==> src/rtl/play_core.sv <==
// play_core: clip playback engine.
//   Reads the clip header word at the selected base address (low ADDR_W bits
//   hold the sample count N), then fetches samples base+1 .. base+N one at a
//   time over the SDRAM read/finished handshake and presents each one on the
//   audio valid/ready stream. The controller may pause (level) or stop (pulse).
// Ports:
//   i_clk, i_rst           clock (rising edge), asynchronous active-high reset
//   play_start/select      start pulse and clip base address (accepted in IDLE only)
//   play_pause, play_stop  hold output while high / abort playback
//   play_done, play_busy   one pulse per accepted start / high while not IDLE
//   play_read, play_addr   SDRAM read request (held until finished), word address
//   play_readdata          SDRAM read data, valid with play_sdram_finished
//   play_write/writedata   unused write channel, tied low
//   play_audio_*           sample stream to the audio sink
module play_core #(
  parameter int unsigned ADDR_W = 23,
  parameter int unsigned DATA_W = 32
) (
  input  logic              i_clk,
  input  logic              i_rst,
  input  logic              play_start,
  input  logic [ADDR_W-1:0] play_select,
  input  logic              play_pause,
  input  logic              play_stop,
  output logic              play_done,
  output logic              play_busy,
  output logic              play_read,
  output logic [ADDR_W-1:0] play_addr,
  input  logic [DATA_W-1:0] play_readdata,
  output logic              play_write,
  output logic [DATA_W-1:0] play_writedata,
  input  logic              play_sdram_finished,
  output logic [DATA_W-1:0] play_audio_data,
  output logic              play_audio_valid,
  input  logic              play_audio_ready
);

  typedef enum logic [2:0] {
    IDLE,
    RD_LEN,
    RD_DATA,
    SEND,
    PAUSED
  } state_t;

  state_t            state, state_n;
  logic [ADDR_W-1:0] addr_n;
  logic [ADDR_W-1:0] length, length_n;
  logic [ADDR_W-1:0] count, count_n;
  logic [ADDR_W-1:0] count_inc;
  logic [ADDR_W-1:0] rd_len;
  logic [DATA_W-1:0] data_n;
  logic              stop_pend, stop_pend_n;
  logic              done_n;

  assign play_read        = (state == RD_LEN) || (state == RD_DATA);
  assign play_audio_valid = (state == SEND);
  assign play_busy        = (state != IDLE);
  assign play_write       = 1'b0;
  assign play_writedata   = '0;

  assign count_inc = count + ADDR_W'(1);
  assign rd_len    = play_readdata[ADDR_W-1:0];

  always_ff @(posedge i_clk or posedge i_rst) begin
    if (i_rst) begin
      state           <= IDLE;
      play_addr       <= '0;
      play_audio_data <= '0;
      length          <= '0;
      count           <= '0;
      stop_pend       <= 1'b0;
      play_done       <= 1'b0;
    end else begin
      state           <= state_n;
      play_addr       <= addr_n;
      play_audio_data <= data_n;
      length          <= length_n;
      count           <= count_n;
      stop_pend       <= stop_pend_n;
      play_done       <= done_n;
    end
  end

  always_comb begin
    state_n     = state;
    addr_n      = play_addr;
    data_n      = play_audio_data;
    length_n    = length;
    count_n     = count;
    stop_pend_n = stop_pend;
    done_n      = 1'b0;

    unique case (state)
      IDLE: begin
        if (play_start) begin
          state_n     = RD_LEN;
          addr_n      = play_select;
          count_n     = '0;
          stop_pend_n = 1'b0;
        end
      end

      // A stop during a read cannot cancel the SDRAM op; remember it and
      // retire once the read completes, discarding whatever came back.
      RD_LEN: begin
        if (play_stop) stop_pend_n = 1'b1;
        if (play_sdram_finished) begin
          length_n = rd_len;
          if (stop_pend || play_stop || rd_len == '0) begin
            state_n = IDLE;
            done_n  = 1'b1;
          end else begin
            addr_n  = play_addr + ADDR_W'(1);
            state_n = RD_DATA;
          end
        end
      end

      RD_DATA: begin
        if (play_stop) stop_pend_n = 1'b1;
        if (play_sdram_finished) begin
          if (stop_pend || play_stop) begin
            state_n = IDLE;
            done_n  = 1'b1;
          end else begin
            data_n  = play_readdata;
            state_n = SEND;
          end
        end
      end

      // Transfer wins over stop and pause in the same cycle.
      SEND: begin
        if (play_audio_ready) begin
          count_n = count_inc;
          if (play_stop || count_inc == length) begin
            state_n = IDLE;
            done_n  = 1'b1;
          end else begin
            addr_n  = play_addr + ADDR_W'(1);
            state_n = RD_DATA;
          end
        end else if (play_stop) begin
          state_n = IDLE;
          done_n  = 1'b1;
        end else if (play_pause) begin
          state_n = PAUSED;
        end
      end

      PAUSED: begin
        if (play_stop) begin
          state_n = IDLE;
          done_n  = 1'b1;
        end else if (!play_pause) begin
          state_n = SEND;
        end
      end

      default: state_n = IDLE;
    endcase
  end

endmodule

==> config.mk <==
export PLATFORM = ihp-sg13g2
export DESIGN_NAME = play_core
export DESIGN_NICKNAME = d
export VERILOG_FILES = /design/src/rtl/play_core.sv
export SDC_FILE = /design/constraint.sdc
export NUM_CORES = 1
export LEC_CHECK = 0
export BUFFER_PORTS_ARGS = -buffer_cell sg13g2_buf_2
export CAP_MARGIN = 20
export CORE_ASPECT_RATIO = 1.4
export CORE_MARGIN = 24
export CORE_UTILIZATION = 56
export CTS_BUF_LIST = sg13g2_buf_16
export CTS_CLUSTER_DIAMETER = 30
export DETAILED_ROUTE_END_ITERATION = 7
export PLACE_DENSITY = 0.82
export SLEW_MARGIN = 20
export SYNTH_ARGS = -nofsm -noshare
export SYNTH_HDL_FRONTEND = slang
export SYNTH_SLANG_ARGS = --single-unit
==> constraint.sdc <==
create_clock -name i_clk -period 3.34 [get_ports i_clk]
set_input_delay 0.501 -clock i_clk [delete_from_list [all_inputs] [get_ports i_clk]]
set_output_delay 0.501 -clock i_clk [all_outputs]
set_load 0.02 [all_outputs]
==> ihp-sg13g2_excerpts/config.mk <==
# From ihp-sg13g2/config.mk (excerpt)
# A value set with ?= is a default, which the design's own settings replace.
export DONT_USE_CELLS += \
sg13g2_lgcp_1 \
sg13g2_sighold \
sg13g2_slgcp_1 \
sg13g2_dfrbp_2
export MIN_ROUTING_LAYER    ?= Metal2
export MAX_ROUTING_LAYER    ?= Metal5
==> ihp-sg13g2_excerpts/tech.lef <==
# From ihp-sg13g2/lef/sg13g2_tech.lef (excerpt)
LAYER Metal2
  TYPE ROUTING ;
  DIRECTION VERTICAL ;
  PITCH 0.48 ;
  WIDTH 0.20 ;
END Metal2
LAYER Metal3
  TYPE ROUTING ;
  DIRECTION HORIZONTAL ;
  PITCH 0.42 ;
  WIDTH 0.20 ;
END Metal3
LAYER Metal4
  TYPE ROUTING ;
  DIRECTION VERTICAL ;
  PITCH 0.48 ;
  WIDTH 0.20 ;
END Metal4
LAYER Metal5
  TYPE ROUTING ;
  DIRECTION HORIZONTAL ;
  PITCH 0.42 ;
  WIDTH 0.20 ;
END Metal5
# From ihp-sg13g2/lef/sg13g2_stdcell.lef (excerpt)
SITE CoreSite
  CLASS CORE ;
  SIZE 0.48 BY 3.78 ;
END CoreSite
==> ihp-sg13g2_excerpts/setRC.tcl <==
# From ihp-sg13g2/setRC.tcl (excerpt)
# Resistance in kohm and capacitance in pF, per um of wire. Final timing uses extracted values instead.
set_layer_rc -layer Metal2 -resistance 2.53519E-03 -capacitance 1.69121E-04
set_layer_rc -layer Metal3 -resistance 1.54329E-03 -capacitance 1.82832E-04
set_layer_rc -layer Metal4 -resistance 6.31424E-04 -capacitance 1.66454E-04
set_layer_rc -layer Metal5 -resistance 6.84051E-04 -capacitance 8.57431E-05
set_wire_rc -signal -resistance 2.07259E-03 -capacitance 1.73072E-04
set_wire_rc -clock -resistance 2.48603E-03 -capacitance 1.44812E-04
==> ihp-sg13g2_excerpts/cells.lib <==
/* An excerpt, not the whole library; the values are those that the flow read. Cells: for some kinds
   of gate, the type with the most instances after synthesis of the first run. It also covers part
   of the worst setup path after layout of the first run. Some of that path's arcs have their delay
   table, with only the index points near the path's slews and loads. Other cells, attributes and
   tables are omitted. */
/* ihp-sg13g2/lib/sg13g2_stdcell_typ_1p20V_25C.lib */
library (sg13g2_stdcell_typ_1p20V_25C) {
  delay_model : table_lookup;
  capacitive_load_unit (1,pf);
  leakage_power_unit : "1pW";
  time_unit : "1ns";
  voltage_unit : "1V";
  nom_temperature : 25;
  nom_voltage : 1.2;
  operating_conditions (sg13g2_stdcell_typ_1p20V_25C) {
    process : 1;
    temperature : 25;
    voltage : 1.2;
  }
  lu_table_template (TIMING_DELAY_7x7ds1) {
    variable_1 : input_net_transition;
    variable_2 : total_output_net_capacitance;
  }
  cell (sg13g2_buf_1) {
    area : 7.2576;
    cell_leakage_power : 110.317;
    pin (X) {
      direction : "output";
      function : "A";
      max_capacitance : 0.3;
      timing () {
        related_pin : "A";
        timing_sense : positive_unate;
        timing_type : combinational;
        cell_rise (TIMING_DELAY_7x7ds1) {
          index_1 ("0.0966, 0.174, 0.3294");
          index_2 ("0.001, 0.0234, 0.039, 0.0648");
          values ( \
            "0.0829743, 0.149228, 0.192875, 0.26469", \
            "0.103788, 0.170779, 0.214343, 0.286279", \
            "0.132908, 0.202704, 0.246186, 0.317797" \
          );
        }
      }
    }
    pin (A) {
      direction : "input";
      capacitance : 0.00226339;
    }
  }
  cell (sg13g2_dfrbpq_1) {
    area : 48.9888;
    cell_leakage_power : 510.516;
    pin (Q) {
      direction : "output";
      function : "IQ";
      max_capacitance : 0.3;
    }
    pin (CLK) {
      direction : "input";
      capacitance : 0.00276968;
    }
    pin (D) {
      direction : "input";
      capacitance : 0.00141962;
    }
    pin (RESET_B) {
      direction : "input";
      capacitance : 0.00508666;
    }
    ff (IQ,IQN) {
      clear : "RESET_B'";
      clocked_on : "CLK";
      next_state : "D";
    }
  }
  cell (sg13g2_mux2_1) {
    area : 18.144;
    cell_leakage_power : 246.339;
    pin (X) {
      direction : "output";
      function : "(!S*A0)+(S*A1)";
      max_capacitance : 0.3;
    }
    pin (A0) {
      direction : "input";
      capacitance : 0.00278055;
    }
    pin (A1) {
      direction : "input";
      capacitance : 0.00288461;
    }
    pin (S) {
      direction : "input";
      capacitance : 0.00505031;
    }
  }
  cell (sg13g2_nand4_1) {
    area : 10.8864;
    pin (Y) {
      direction : "output";
      function : "!(A*B*C*D)";
      max_capacitance : 0.3;
      timing () {
        related_pin : "C";
        timing_sense : negative_unate;
        timing_type : combinational;
        cell_fall (TIMING_DELAY_7x7ds1) {
          index_1 ("0.0186, 0.0966, 0.174");
          index_2 ("0.039, 0.0648");
          values ( \
            "0.379621, 0.581898", \
            "0.410026, 0.612881", \
            "0.436788, 0.639716" \
          );
        }
      }
    }
    pin (A) {
      direction : "input";
      capacitance : 0.00287103;
    }
    pin (B) {
      direction : "input";
      capacitance : 0.00301034;
    }
    pin (C) {
      direction : "input";
      capacitance : 0.00302907;
    }
    pin (D) {
      direction : "input";
      capacitance : 0.00299934;
    }
  }
  cell (sg13g2_nor4_2) {
    area : 21.7728;
    pin (Y) {
      direction : "output";
      function : "!(A+B+C+D)";
      max_capacitance : 0.6;
      timing () {
        related_pin : "B";
        timing_sense : negative_unate;
        timing_type : combinational;
        cell_rise (TIMING_DELAY_7x7ds1) {
          index_1 ("0.0186, 0.0966, 0.174");
          index_2 ("0.001, 0.0468");
          values ( \
            "0.106402, 0.381209", \
            "0.131772, 0.407908", \
            "0.148284, 0.429142" \
          );
        }
      }
    }
    pin (A) {
      direction : "input";
      capacitance : 0.00575888;
    }
    pin (B) {
      direction : "input";
      capacitance : 0.00571716;
    }
    pin (C) {
      direction : "input";
      capacitance : 0.00567206;
    }
    pin (D) {
      direction : "input";
      capacitance : 0.00553397;
    }
  }
  cell (sg13g2_o21ai_1) {
    area : 9.072;
    cell_leakage_power : 126.64;
    pin (Y) {
      direction : "output";
      function : "!((A1+A2)*B1)";
      max_capacitance : 0.3;
    }
    pin (A1) {
      direction : "input";
      capacitance : 0.00337155;
    }
    pin (A2) {
      direction : "input";
      capacitance : 0.0033406;
    }
    pin (B1) {
      direction : "input";
      capacitance : 0.00320963;
    }
  }
  cell (sg13g2_xor2_1) {
    area : 14.5152;
    pin (X) {
      direction : "output";
      function : "(A^B)";
      max_capacitance : 0.3;
      timing () {
        related_pin : "B";
        timing_sense : non_unate;
        timing_type : combinational;
        cell_fall (TIMING_DELAY_7x7ds1) {
          index_1 ("0.0966, 0.174, 0.3294, 0.6408");
          index_2 ("0.001, 0.0234");
          values ( \
            "0.0684126, 0.17613", \
            "0.0867431, 0.213214", \
            "0.112062, 0.271723", \
            "0.147339, 0.359064" \
          );
        }
      }
    }
    pin (A) {
      direction : "input";
      capacitance : 0.00574527;
    }
    pin (B) {
      direction : "input";
      capacitance : 0.00513561;
    }
  }
}
; ---- After elaboration in Yosys (flattened, before gate mapping)
; Cells that the tools add are included.
; W data, S select, Z words.
[totals]
regBits = 106
latchBits = 0
mem_bits_rw = 0
mem_bits_ro = 0
inputBits = 62
word_cells = 73
n_memories = 0
[classes]
addsub = 2
multipliers = 0
n_div = 0
magnitude_cmp = 0
n_eq_ne = 14
shift = 0
muxes = 32
bitwise_logic = 1
reduce_logical = 17
[op_table]
columns = cell, count
row1 = $mux W23, 7
row2 = $pmux W23 S3, 1
row3 = $add A23 B1 Y23 const B, 2
row4 = $pmux W23 S2, 1
row5 = $mux W3, 8
row6 = $eq A23 B23 Y1, 1
row7 = $logic_not A23 Y1, 1
row8 = $pmux W3 S5, 1
row9 = $ne A2 B2 Y1 const B, 5
row10 = $mux W1, 9
row11 = $reduce_and A3 Y1, 3
row12 = $eq A3 B2 Y1 const B, 2
row13 = $mux W2, 3
row14 = $reduce_and A6 Y1, 1
row15 = $reduce_bool A3 Y1, 2
row16 = $reduce_and A5 Y1, 1
row17 = $logic_or A1 B1 Y1, 4
row18 = $ne A2 B1 Y1 const B, 2
row19 = $ne A4 B3 Y1 const B, 1
row20 = $pmux W1 S4, 1
row21 = $reduce_bool A2 Y1, 2
row22 = $eq A3 B1 Y1 const B, 1
row23 = $eq A3 B3 Y1 const B, 1
row24 = $logic_not A3 Y1, 1
row25 = other kinds (5), 5

; ---- Depth between registers and ports, before layout
; Gate-level depths: netlist of the first run.
[logic_depth]
ltp_word = 6
depth_mapped = 12
ltp_nobuf = 8

; ---- Least setup slack after synthesis of the first run
; OpenSTA, ideal clock, no wires.
[synth_timing]
kind = register to register
start = register count[7]
end = register play_addr[14]
setup_time_ps = 117
arrival_time_ps = 1645
t_required_ps = 3223
path_slack_ps = 1578
stages_incl_launch_ff = 13
n_path_buf = 4
period_less_slack_ps = 1762
cell_sequence = dfrbpq_1 > buf_2 > and4_1 > buf_2 > nand4_1 > mux2_1 > and4_1 > nand4_1 > nor4_2 > buf_8 > buf_8 > or3_1 > a21o_1
[synth_between]
elab_chain_len = 5
[synth_lines]
columns = item, line
row1 = start: declaration, 49  ; logic [ADDR_W-1:0] count, count_n;
row2 = start signal: assignment, 79  ; count <= count_n;
row3 = $add A23 B1 Y23, 62  ; assign count_inc = count + ADDR_W'(1);
row4 = $eq A23 B23 Y1, 137  ; if (play_stop || count_inc == length) begin
row5 = $logic_or A1 B1 Y1, 137
row6 = $ne A2 B2 Y1 (no line), -
row7 = $reduce_and A6 Y1 (no line), -
row8 = end signal: assignment, 76  ; play_addr <= addr_n;
row9 = end: declaration, 28  ; output logic [ADDR_W-1:0] play_addr,
; No other way between the ends.
; A chain may end at the register's enable or synchronous reset.

; ---- Final worst setup path of the first run
[layout_timing]
start = register count[5]
end = register play_addr[17]
; Same word-level chain as after synthesis.

; ---- The excerpt's cells in the synthesized netlist of the first run
[synth_cell_usage]
columns = lib_cell, count, total_area_um2
row1 = dfrbpq_1, 106, 5192.8
row2 = buf_1, 74, 537.1
row3 = mux2_1, 66, 1197.5
row4 = o21ai_1, 63, 571.5
row5 = nand4_1, 21, 228.6
row6 = xor2_1, 11, 159.7
row7 = nor4_2, 2, 43.5
row8 = types not in the excerpt (27), 403, 3934.8
row9 = total, 746, 11865.5

; ---- Cell delays on the worst setup path of the routed design of the first run
; Loads are pin plus wire capacitance. Wire resistance can move a delay away from a plain table lookup.
[layout_path_start]
kind = register to register
launch_clock_arrival_ns = 0.2152
[layout_path_arcs]
columns = lib_cell, pins, edge_in_out, input_wire_delay_ns, input_transition_ns, fanout, load_pF, cell_delay_ns
row1 = dfrbpq_1, CLK -> Q, rise -> rise, 0.0000, 0.0259, 8, 0.0305, 0.2447
row2 = nand4_1, C -> Y, rise -> fall, 0.0001, 0.1291, 8, 0.0535, 0.5338
row3 = nor2_1, A -> Y, fall -> rise, 0.0019, 0.5964, 5, 0.0268, 0.3686
row4 = xor2_1, B -> X, rise -> fall, 0.0002, 0.2997, 1, 0.0044, 0.1301
row5 = a21oi_1, A2 -> Y, fall -> rise, 0.0000, 0.0911, 1, 0.0040, 0.0994
row6 = nand4_1, D -> Y, rise -> fall, 0.0000, 0.0696, 1, 0.0079, 0.1553
row7 = nor4_2, B -> Y, fall -> rise, 0.0001, 0.1228, 7, 0.0257, 0.2870
row8 = buf_1, A -> X, rise -> rise, 0.0006, 0.2696, 8, 0.0334, 0.2180
row9 = buf_1, A -> X, rise -> rise, 0.0005, 0.1428, 5, 0.0212, 0.1554
row10 = nand3b_1, A_N -> Y, rise -> rise, 0.0002, 0.0947, 1, 0.0077, 0.1071
row11 = a21o_1, A2 -> X, rise -> rise, 0.0001, 0.0903, 1, 0.0067, 0.1333
[layout_capture]
arrival_time_ns = 2.6517
t_required_ns = 3.4268
path_slack_ns = 0.7751

==> results_dict.tcl, run 1 <==
set metrics [dict create \
    clk_pin_slew_worst_paths_ns 0.03 \
    min_period_ns 2.56 \
    setup_ws_ns 0.775 \
    crit_chain "nand4_1 -> nor2_1 -> xor2_1 -> a21oi_1 -> nand4_1 -> nor4_2 -> buf_1 -> buf_1 -> nand3b_1 -> a21o_1" \
    design.die.area_um2 37700 \
    yosysSeqAreaShare_pct 43.8 \
    cp-start-kind "register" \
    slowest_stage "nand4_1" \
    setup_tns_ns 0 \
    vias 5859 \
    maxCapViolCount 0 \
    skew_ns 0.0201 \
    ir_drop_mv 7.82 \
    io_buffer_count 120 \
    reg2reg_from "count[5]$_DFFE_PP0P_" \
    finalHoldViolations 0 \
    die_y_um 220 \
    antenna_found_initial 0 \
    dieWidth_um 171 \
    fin_crit_sh_pct 76.8 \
    start_util_pct 58.1 \
    crit_fanout 8 \
    cts_inserted_buffers 17 \
    outcome "complete, but fails checks" \
    mostFrequentLayoutCells "buf_2, dfrbpq_1, mux2_1, o21ai_1, nor2_1" \
    fp.coreArea_um2 20400 \
    io_pins 154 \
    hp-class "register to register" \
    cts_setup_buffers 0 \
    pre_cts_ws_ns 0.846 \
    wirelength_mm 26.2 \
    p_leak_nw 526 \
    setup_viol 0 \
    grt.total_usage_pct 9.15 \
    firstDrtPassIters 5 \
    rr_endpoint "play_addr[17]$_DFFE_PP0P_" \
    cts_hold_buf 0 \
    wl_per_cell_um 29.6 \
    ff2ff_setup_slack_ns 0.78 \
    drv_slew 0 \
    drt_iter0_markers 366 \
    tapCellCount 0 \
    grt_pass1_wl_mm 39.8 \
    hpwlAfterDp_mm 21.1 \
    clk_latency_ns 0.23 \
    cp-end-kind "register" \
    endpoint "play_addr[17]$_DFFE_PP0P_" \
    holdWs_ns 0.301 \
    postRouteAntennaNets 0 \
    slew_headroom_pct 76.0 \
    htree_levels 4 \
    cp.arrival_ns 2.65 \
    finalPower_w 0.00566 \
    rsz0062_at_grt "false" \
    max_freq_mhz 390 \
    n_antenna_cell 0 \
    ys_warn_count 1 \
    critPathMaxStageDelay_ns 0.53 \
    netlist_area_um2 11900 \
    placed_cell_area_um2 12700 \
    synth_cells 746 \
    overflow 0 \
    tritoncts "built" \
    post_cts_resize_count 0 \
    vias_per_cell 6.64 \
    layout_commonest_cell "buf_2" \
    place_congestion 0.578 \
    drcViolationCount 0 \
    syn_to_final_growth_pct 14.0 \
    nets 941 \
    power.density_nw_per_um2 418 \
    drv_fanout 1 \
    worstSetupStartpoint "count[5]$_DFFE_PP0P_" \
    layout-drive-gt1-share_pct 16.6 \
    synth.avg_cell_area_um2 15.9 \
    grt_pass1_vias 5800 \
    rows 44 \
    design_area_um2 13500 \
    cts.sinks 106 \
    r2r_cells 10 \
    crit_required_ns 3.43 \
    violations "max-fanout violations" \
    crit_type "register to register" \
    ys_types 34 \
    ys_ff_latch 106 \
    cts_root_buf "buf_16" \
    tightest_slew_ns 0.603 \
    grt_max_degree 17 \
    clockBufferDepth 2 \
]
area by class of cell:
type	count	area (um^2)
fillers	962	6910
multi-input cells	502	5550
flip-flops and latches	106	5190
repair buffers	182	1540
clock buffers	17	771
tie cells	33	240
inverters	37	203
clock inverters	6	32.7
worst min path at each step:
stage	from	cells after the start	slack, ns	to
after floorplan	stop_pend$_DFFE_PP0P_	2	0.27	stop_pend$_DFFE_PP0P_
after global placement	count[12]$_DFFE_PP0P_	2	0.29	count[12]$_DFFE_PP0P_
after detailed placement	stop_pend$_DFFE_PP0P_	2	0.29	stop_pend$_DFFE_PP0P_
after CTS	stop_pend$_DFFE_PP0P_	2	0.30	stop_pend$_DFFE_PP0P_
after global routing	stop_pend$_DFFE_PP0P_	2	0.31	stop_pend$_DFFE_PP0P_
final	stop_pend$_DFFE_PP0P_	2	0.30	stop_pend$_DFFE_PP0P_
through the flow:
| stage | instances | util [%] |
|---|---|---|
| after detailed placement | 860 | 62.3 |
| after CTS | 883 | 66.2 |
| after global routing | 883 | 66.2 |
| after global placement | 860 | 62.3 |
| after floorplan | 778 | - |
| final | 883 | 66.2 |
sequential cells by signal, summed over array words and instances, names as in the netlist:
signal,cells
count,23
play_audio_data,32
play_done,1
state,3
stop_pend,1
length,23
play_addr,23
cells by family after synthesis:
logic type	after synthesis	share of synthesized area, %
simple gates	279	22.4
buf+inv	137	9.40
compound gates	133	11.3
flops	106	43.8
mux	66	10.1
xor+xnor	24	2.94
other cells	1	0.0612
synthesized netlist by cell type:
cell,n,area share (%)
dfrbpq_1,106,44
buf_1,74,4.5
mux2_1,66,10
o21ai_1,63,4.8
nor2_1,62,3.8
nand2_1,38,2.3
inv_1,36,1.7
a21oi_1,30,2.3
nand3_1,25,1.9
nor3_1,24,1.8
nand4_1,21,1.9
nor4_1,21,1.9
a22oi_1,17,1.6
or3_1,14,1.5
xnor2_1,13,1.6
a21o_1,12,1.3
and2_1,12,0.92
and4_1,12,1.5
buf_2,12,0.92
nand2b_1,12,0.92
a221oi_1,11,1.3
xor2_1,11,1.3
and3_1,8,0.86
buf_4,7,0.86
buf_8,7,1.4
nand3b_1,7,0.75
or2_1,7,0.54
nor2b_1,6,0.46
nor3_2,3,0.41
or4_1,3,0.37
nor2_2,2,0.18
nor4_2,2,0.37
inv_2,1,0.061
tielo,1,0.061
worst max-delay path, delay by kind of cell (launching register included):
| kind | cells | cell delay [ns] |
|---|---|---|
| buffers and inverters | 2 | 0.38 |
| DFF | 1 | 0.24 |
| AOI/OAI and AO/OA | 2 | 0.23 |
| xor gates and xnor gates | 1 | 0.13 |
| and+or+nand+nor | 5 | 1.46 |
power by group:
| part | switching, W | internal (W) |
|---|---|---|
| registers | 0.000275 | 0.00241 |
| logic | 0.00105 | 0.000807 |
| clock network | 0.000374 | 0.000740 |
| total | 0.00170 | 0.00396 |
routing by layer:
layer | wire length (um) | global-route usage (%) | vias up
Metal1 | - | - | 2906
Metal2 | 13100 | 23.3 | 2707
Metal3 | 11600 | 13.9 | 246
Metal4 | 1520 | 0.330 | 0
Metal5 | 0 | 0 | -
Power figures use the tool's default switching activity.
==> run 2, diff against run 1 <==
clock period = 2.4 ns   (was 3.34 ns; I/O delays follow)
==> results_dict.tcl, run 2 (synthesis gave the netlist of run 1 again) <==
set metrics [dict create \
    metal4WireLength_mm 1.92 \
    ir_drop_mv 11.2 \
    start_util_pct 58.1 \
    clk_latency_ns 0.22 \
    cp.arrival_ns 2.16 \
    drt_iter0_markers 383 \
    postRouteAntennaNets 0 \
    utilization_pct 67.1 \
    crit_chain "nand4_1 -> nor3_2 -> mux2_1 -> a221oi_1 -> nand2b_1 -> nor4_2 -> buf_8 -> nand2b_1 -> a221oi_1" \
    vias 5967 \
    maxCapViolCount 0 \
    grt_max_degree 17 \
    layout_commonest_cell "buf_2" \
    io_pins 154 \
    cellInternalPower_w 0.00555 \
    hp-class "register to register" \
    mostFrequentLayoutCells "buf_2, dfrbpq_1, buf_1, mux2_1, o21ai_1" \
    outcome "complete, but fails checks" \
    clk_pin_slew_worst_paths_ns 0.03 \
    slew_headroom_pct 78.9 \
    drv_slew 0 \
    min_period_ns 2.11 \
    nets 957 \
    grt_pass1_wl_mm 40.4 \
    rows 44 \
    clockBufferDepth 2 \
    placed_cell_area_um2 12900 \
    htree_levels 4 \
    cp-end-kind "register" \
    firstDrtPassIters 5 \
    place_congestion 0.581 \
    wl_per_cell_um 29.3 \
    finalHoldViolations 0 \
    antenna_found_initial 0 \
    crit_required_ns 2.45 \
    crit_type "register to register" \
    syn_to_final_growth_pct 15.6 \
    fp.coreArea_um2 20400 \
    drcViolationCount 0 \
    skew_ns 0.0148 \
    layout-drive-gt1-share_pct 16.9 \
    vias_per_cell 6.64 \
    cts_inserted_buffers 17 \
    finalPower_w 0.00793 \
    tightest_slew_ns 0.529 \
    grt_pass1_vias 5923 \
    slowest_stage "nand4_1" \
    clkPwrFrac_pct 19.5 \
    cp-start-kind "register" \
    cts.sinks 106 \
    die_y_um 220 \
    max_freq_mhz 474 \
    rsz0062_at_grt "false" \
    dieWidth_um 171 \
    io_buffer_count 120 \
    wl_metal2_mm 12.8 \
    stdcell_count 899 \
    drv_fanout 1 \
    tapCellCount 0 \
    wirelength_mm 26.3 \
    power.density_nw_per_um2 578 \
    wl_metal3_mm 11.6 \
    regMostFlops "play_audio_data" \
    p_leak_nw 516 \
    switchingPower_w 0.00238 \
    hpwlAfterDp_mm 21.1 \
    violations "max-fanout violations" \
    tritoncts "built" \
    n_antenna_cell 0 \
    pwr-share-comb_pct 33.3 \
    placedCellCount 875 \
    crit_fanout 8 \
    p_sw_share_pct 30.0 \
    pwr-share-seq_pct 47.3 \
    design.die.area_um2 37700 \
    overflow 0 \
    setup_tns_ns 0 \
    grt.total_usage_pct 9.19 \
    setup_viol 0 \
    design_area_um2 13700 \
    largest_reg_flops 32 \
    cts_root_buf "buf_16" \
    fin_crit_sh_pct 87.9 \
    critPathMaxStageDelay_ns 0.35 \
]
## run 2: final timing paths
kind | start | to | slack (ns) | depth (start not counted)
max in group asynchronous | i_rst | length[21]$_DFFE_PP0P_ | 1.28 | 5
min reg2reg | stop_pend$_DFFE_PP0P_ | stop_pend$_DFFE_PP0P_ | 0.30 | 2
max | count[9]$_DFFE_PP0P_ | play_addr[6]$_DFFE_PP0P_ | 0.29 | 9
max reg2reg | count[9]$_DFFE_PP0P_ | play_addr[6]$_DFFE_PP0P_ | 0.29 | 9
min in group asynchronous | i_rst | length[12]$_DFFE_PP0P_ | 0.48 | 2
min | stop_pend$_DFFE_PP0P_ | stop_pend$_DFFE_PP0P_ | 0.30 | 2
## run 2: per-layer routing
metal / GRT usage, % / part of all wire (%) / up-vias
Metal1: - / - / 2935
Metal2: 22.8 / 48 / 2728
Metal3: 14.0 / 44 / 298
Metal4: 0.991 / 7.3 / 6
Metal5: 0 / 0.061 / -
## run 2: power by group through the flow
stage,combinational (W),sequential [W],clock (W)
3_3_place_gp,0.00253,0.00373,0
5_1_grt,0.00288,0.00381,0.00162
4_1_cts,0.00263,0.00375,0.00156
3_5_place_dp,0.00261,0.00375,0
2_1_floorplan,0.00157,0.00389,0
6_report,0.00264,0.00375,0.00154
## run 2: layout make-up
class,instances,area (um^2)
flip-flops and latches,106,5190
fillers,946,6720
repair buffers,198,1730
tie cells,33,240
clock buffers,17,771
multi-input cells,502,5550
inverters,37,203
clock inverters,6,32.7
## run 2: worst max-delay path, delay by kind of cell, from the launching register on
kind	cells	cell delay [ns]
buffers and inverters	1	0.09
AOI/OAI and AO/OA	2	0.44
DFF	1	0.27
muxes	1	0.21
and+or+nand+nor	5	0.95
## run 2: timing repair
action / CTS / global route
setup buffers: 0 / 1
endpoints found under the setup margin: 0 / 16
gates resized for setup: 0 / 0
hold buffers: 0 / 0
## run 2: through the flow
stage	setup WS, ns	hold slack (ns)
final	0.289	0.305
after global routing	0.171	0.300
after CTS	0.168	0.304
after detailed placement	0.168	0.297
after global placement	0.241	0.290
after floorplan	0.0103	0.270
==> run 3, diff against run 2 <==
MAX_ROUTING_LAYER = Metal4   (was unset)
==> results_dict.tcl, run 3 (synthesis gave the netlist of run 1 again) <==
set metrics [dict create \
    vias_per_cell 6.67 \
    cts_hold_buf 0 \
    max_freq_mhz 478 \
    htree_levels 4 \
    violations "max-fanout violations" \
    cts_inserted_buffers 17 \
    io_pins 154 \
    vias 5997 \
    start_util_pct 58.1 \
    setup_ws_ns 0.309 \
    regMostFlops "play_audio_data" \
    regArea_um2 5190 \
    grt_pass1_vias 5942 \
    grt_pass1_wl_mm 40.4 \
    postRouteAntennaNets 0 \
    mostFrequentLayoutCells "buf_2, dfrbpq_1, buf_1, mux2_1, o21ai_1" \
    firstDrtPassIters 5 \
    min_period_ns 2.09 \
    clockBufferDepth 2 \
    skew_ns 0.0134 \
    layout-drive-gt1-share_pct 16.9 \
    dieWidth_um 171 \
    tapCellCount 0 \
    ir_drop_mv 11.2 \
    outcome "complete, but fails checks" \
    crit_chain "nand4_1 -> nor3_2 -> mux2_1 -> a221oi_1 -> nand2b_1 -> nor4_2 -> buf_8 -> nand2b_1 -> a221oi_1" \
    fp.coreArea_um2 20400 \
    finalPower_w 0.00793 \
    wl_metal2_mm 13.0 \
    post_cts_resize_count 0 \
    cp-start-kind "register" \
    design_area_um2 13700 \
    grt_max_degree 17 \
    cp.arrival_ns 2.15 \
    multiInputGateArea_um2 5550 \
    wl_per_cell_um 29.3 \
    num-fill-cells 946 \
    syn_to_final_growth_pct 15.6 \
    cp-end-kind "register" \
    setup_viol 0 \
    cts.sinks 106 \
    nets 957 \
    wl_metal3_mm 11.7 \
    place_congestion 0.728 \
    grt.total_usage_pct 12.7 \
    drv_slew 0 \
    drcViolationCount 0 \
    n_antenna_cell 0 \
    layout_commonest_cell "buf_2" \
    setup_tns_ns 0 \
    placed_cell_area_um2 12900 \
    slowest_stage "nand4_1" \
    wirelength_mm 26.4 \
    cts_root_buf "buf_16" \
    p_leak_nw 516 \
    power.density_nw_per_um2 578 \
    placedCellCount 875 \
    crit_type "register to register" \
    crit_fanout 8 \
    rows 44 \
    design.die.area_um2 37700 \
    pre_cts_ws_ns 0.168 \
    hp-class "register to register" \
    rsz0062_at_grt "false" \
    largest_reg_flops 32 \
    metal4WireLength_mm 1.70 \
    overflow 0 \
    drv_fanout 1 \
    critPathMaxStageDelay_ns 0.35 \
    slew_headroom_pct 78.4 \
    cts_setup_buffers 0 \
    io_buffer_count 120 \
    drt_iter0_markers 457 \
    maxCapViolCount 0 \
    hpwlAfterDp_mm 21.1 \
    clk_latency_ns 0.22 \
    finalHoldViolations 0 \
    antenna_found_initial 0 \
    tritoncts "built" \
    die_y_um 220 \
    tightest_slew_ns 0.543 \
    crit_required_ns 2.46 \
    fin_crit_sh_pct 87.1 \
    clk_pin_slew_worst_paths_ns 0.03 \
    stdcell_count 899 \
]
==> run 3: per-stage QoR <==
step | hold WS (ns) | util (%)
final | 0.305 | 67.1
after global routing | 0.286 | 67.1
after CTS | 0.304 | 67.0
after detailed placement | 0.297 | 63.1
after global placement | 0.290 | 63.1
after floorplan | 0.270 | -
==> run 3: routing by layer <==
metal,vias up,share of wire [%],GRT usage [%]
Metal1,2936,-,-
Metal3,269,44,13.9
Metal4,0,6.4,0.991
Metal2,2792,49,23.0
Metal5,-,0,-
==> run 3: worst paths after layout <==
| path | from | depth (start not counted) | end | slack, ns |
|---|---|---|---|---|
| setup reg to reg | count[9]$_DFFE_PP0P_ | 9 | play_addr[6]$_DFFE_PP0P_ | 0.31 |
| hold / removal | stop_pend$_DFFE_PP0P_ | 2 | stop_pend$_DFFE_PP0P_ | 0.30 |
| hold reg to reg | stop_pend$_DFFE_PP0P_ | 2 | stop_pend$_DFFE_PP0P_ | 0.30 |
| setup / recovery | count[9]$_DFFE_PP0P_ | 9 | play_addr[6]$_DFFE_PP0P_ | 0.31 |
| min in group asynchronous | i_rst | 2 | length[12]$_DFFE_PP0P_ | 0.49 |
| max in group asynchronous | i_rst | 5 | length[22]$_DFFE_PP0P_ | 1.28 |
==> run 3: area by class of cell <==
class,count,share of cell area (%)
Multi-Input combinational cell,502,40.5
Sequential cell,106,37.8
Timing Repair Buffer,198,12.6
Clock buffer,17,5.62
Tie cell,33,1.75
Inverter,37,1.48
Clock inverter,6,0.238
==> run 3: critical path: cells and delay by family (launching register included) <==
kind | cells | cell delay [ns]
flops | 1 | 0.27
compound gates | 2 | 0.42
mux | 1 | 0.21
buf+inv | 1 | 0.09
simple gates | 5 | 0.95
==> run 3: where the power goes <==
group / internal [W] / switching [W]
Sequential: 0.00336 / 0.000390
Combinational: 0.00116 / 0.00148
Clock: 0.00103 / 0.000511
Total: 0.00555 / 0.00238
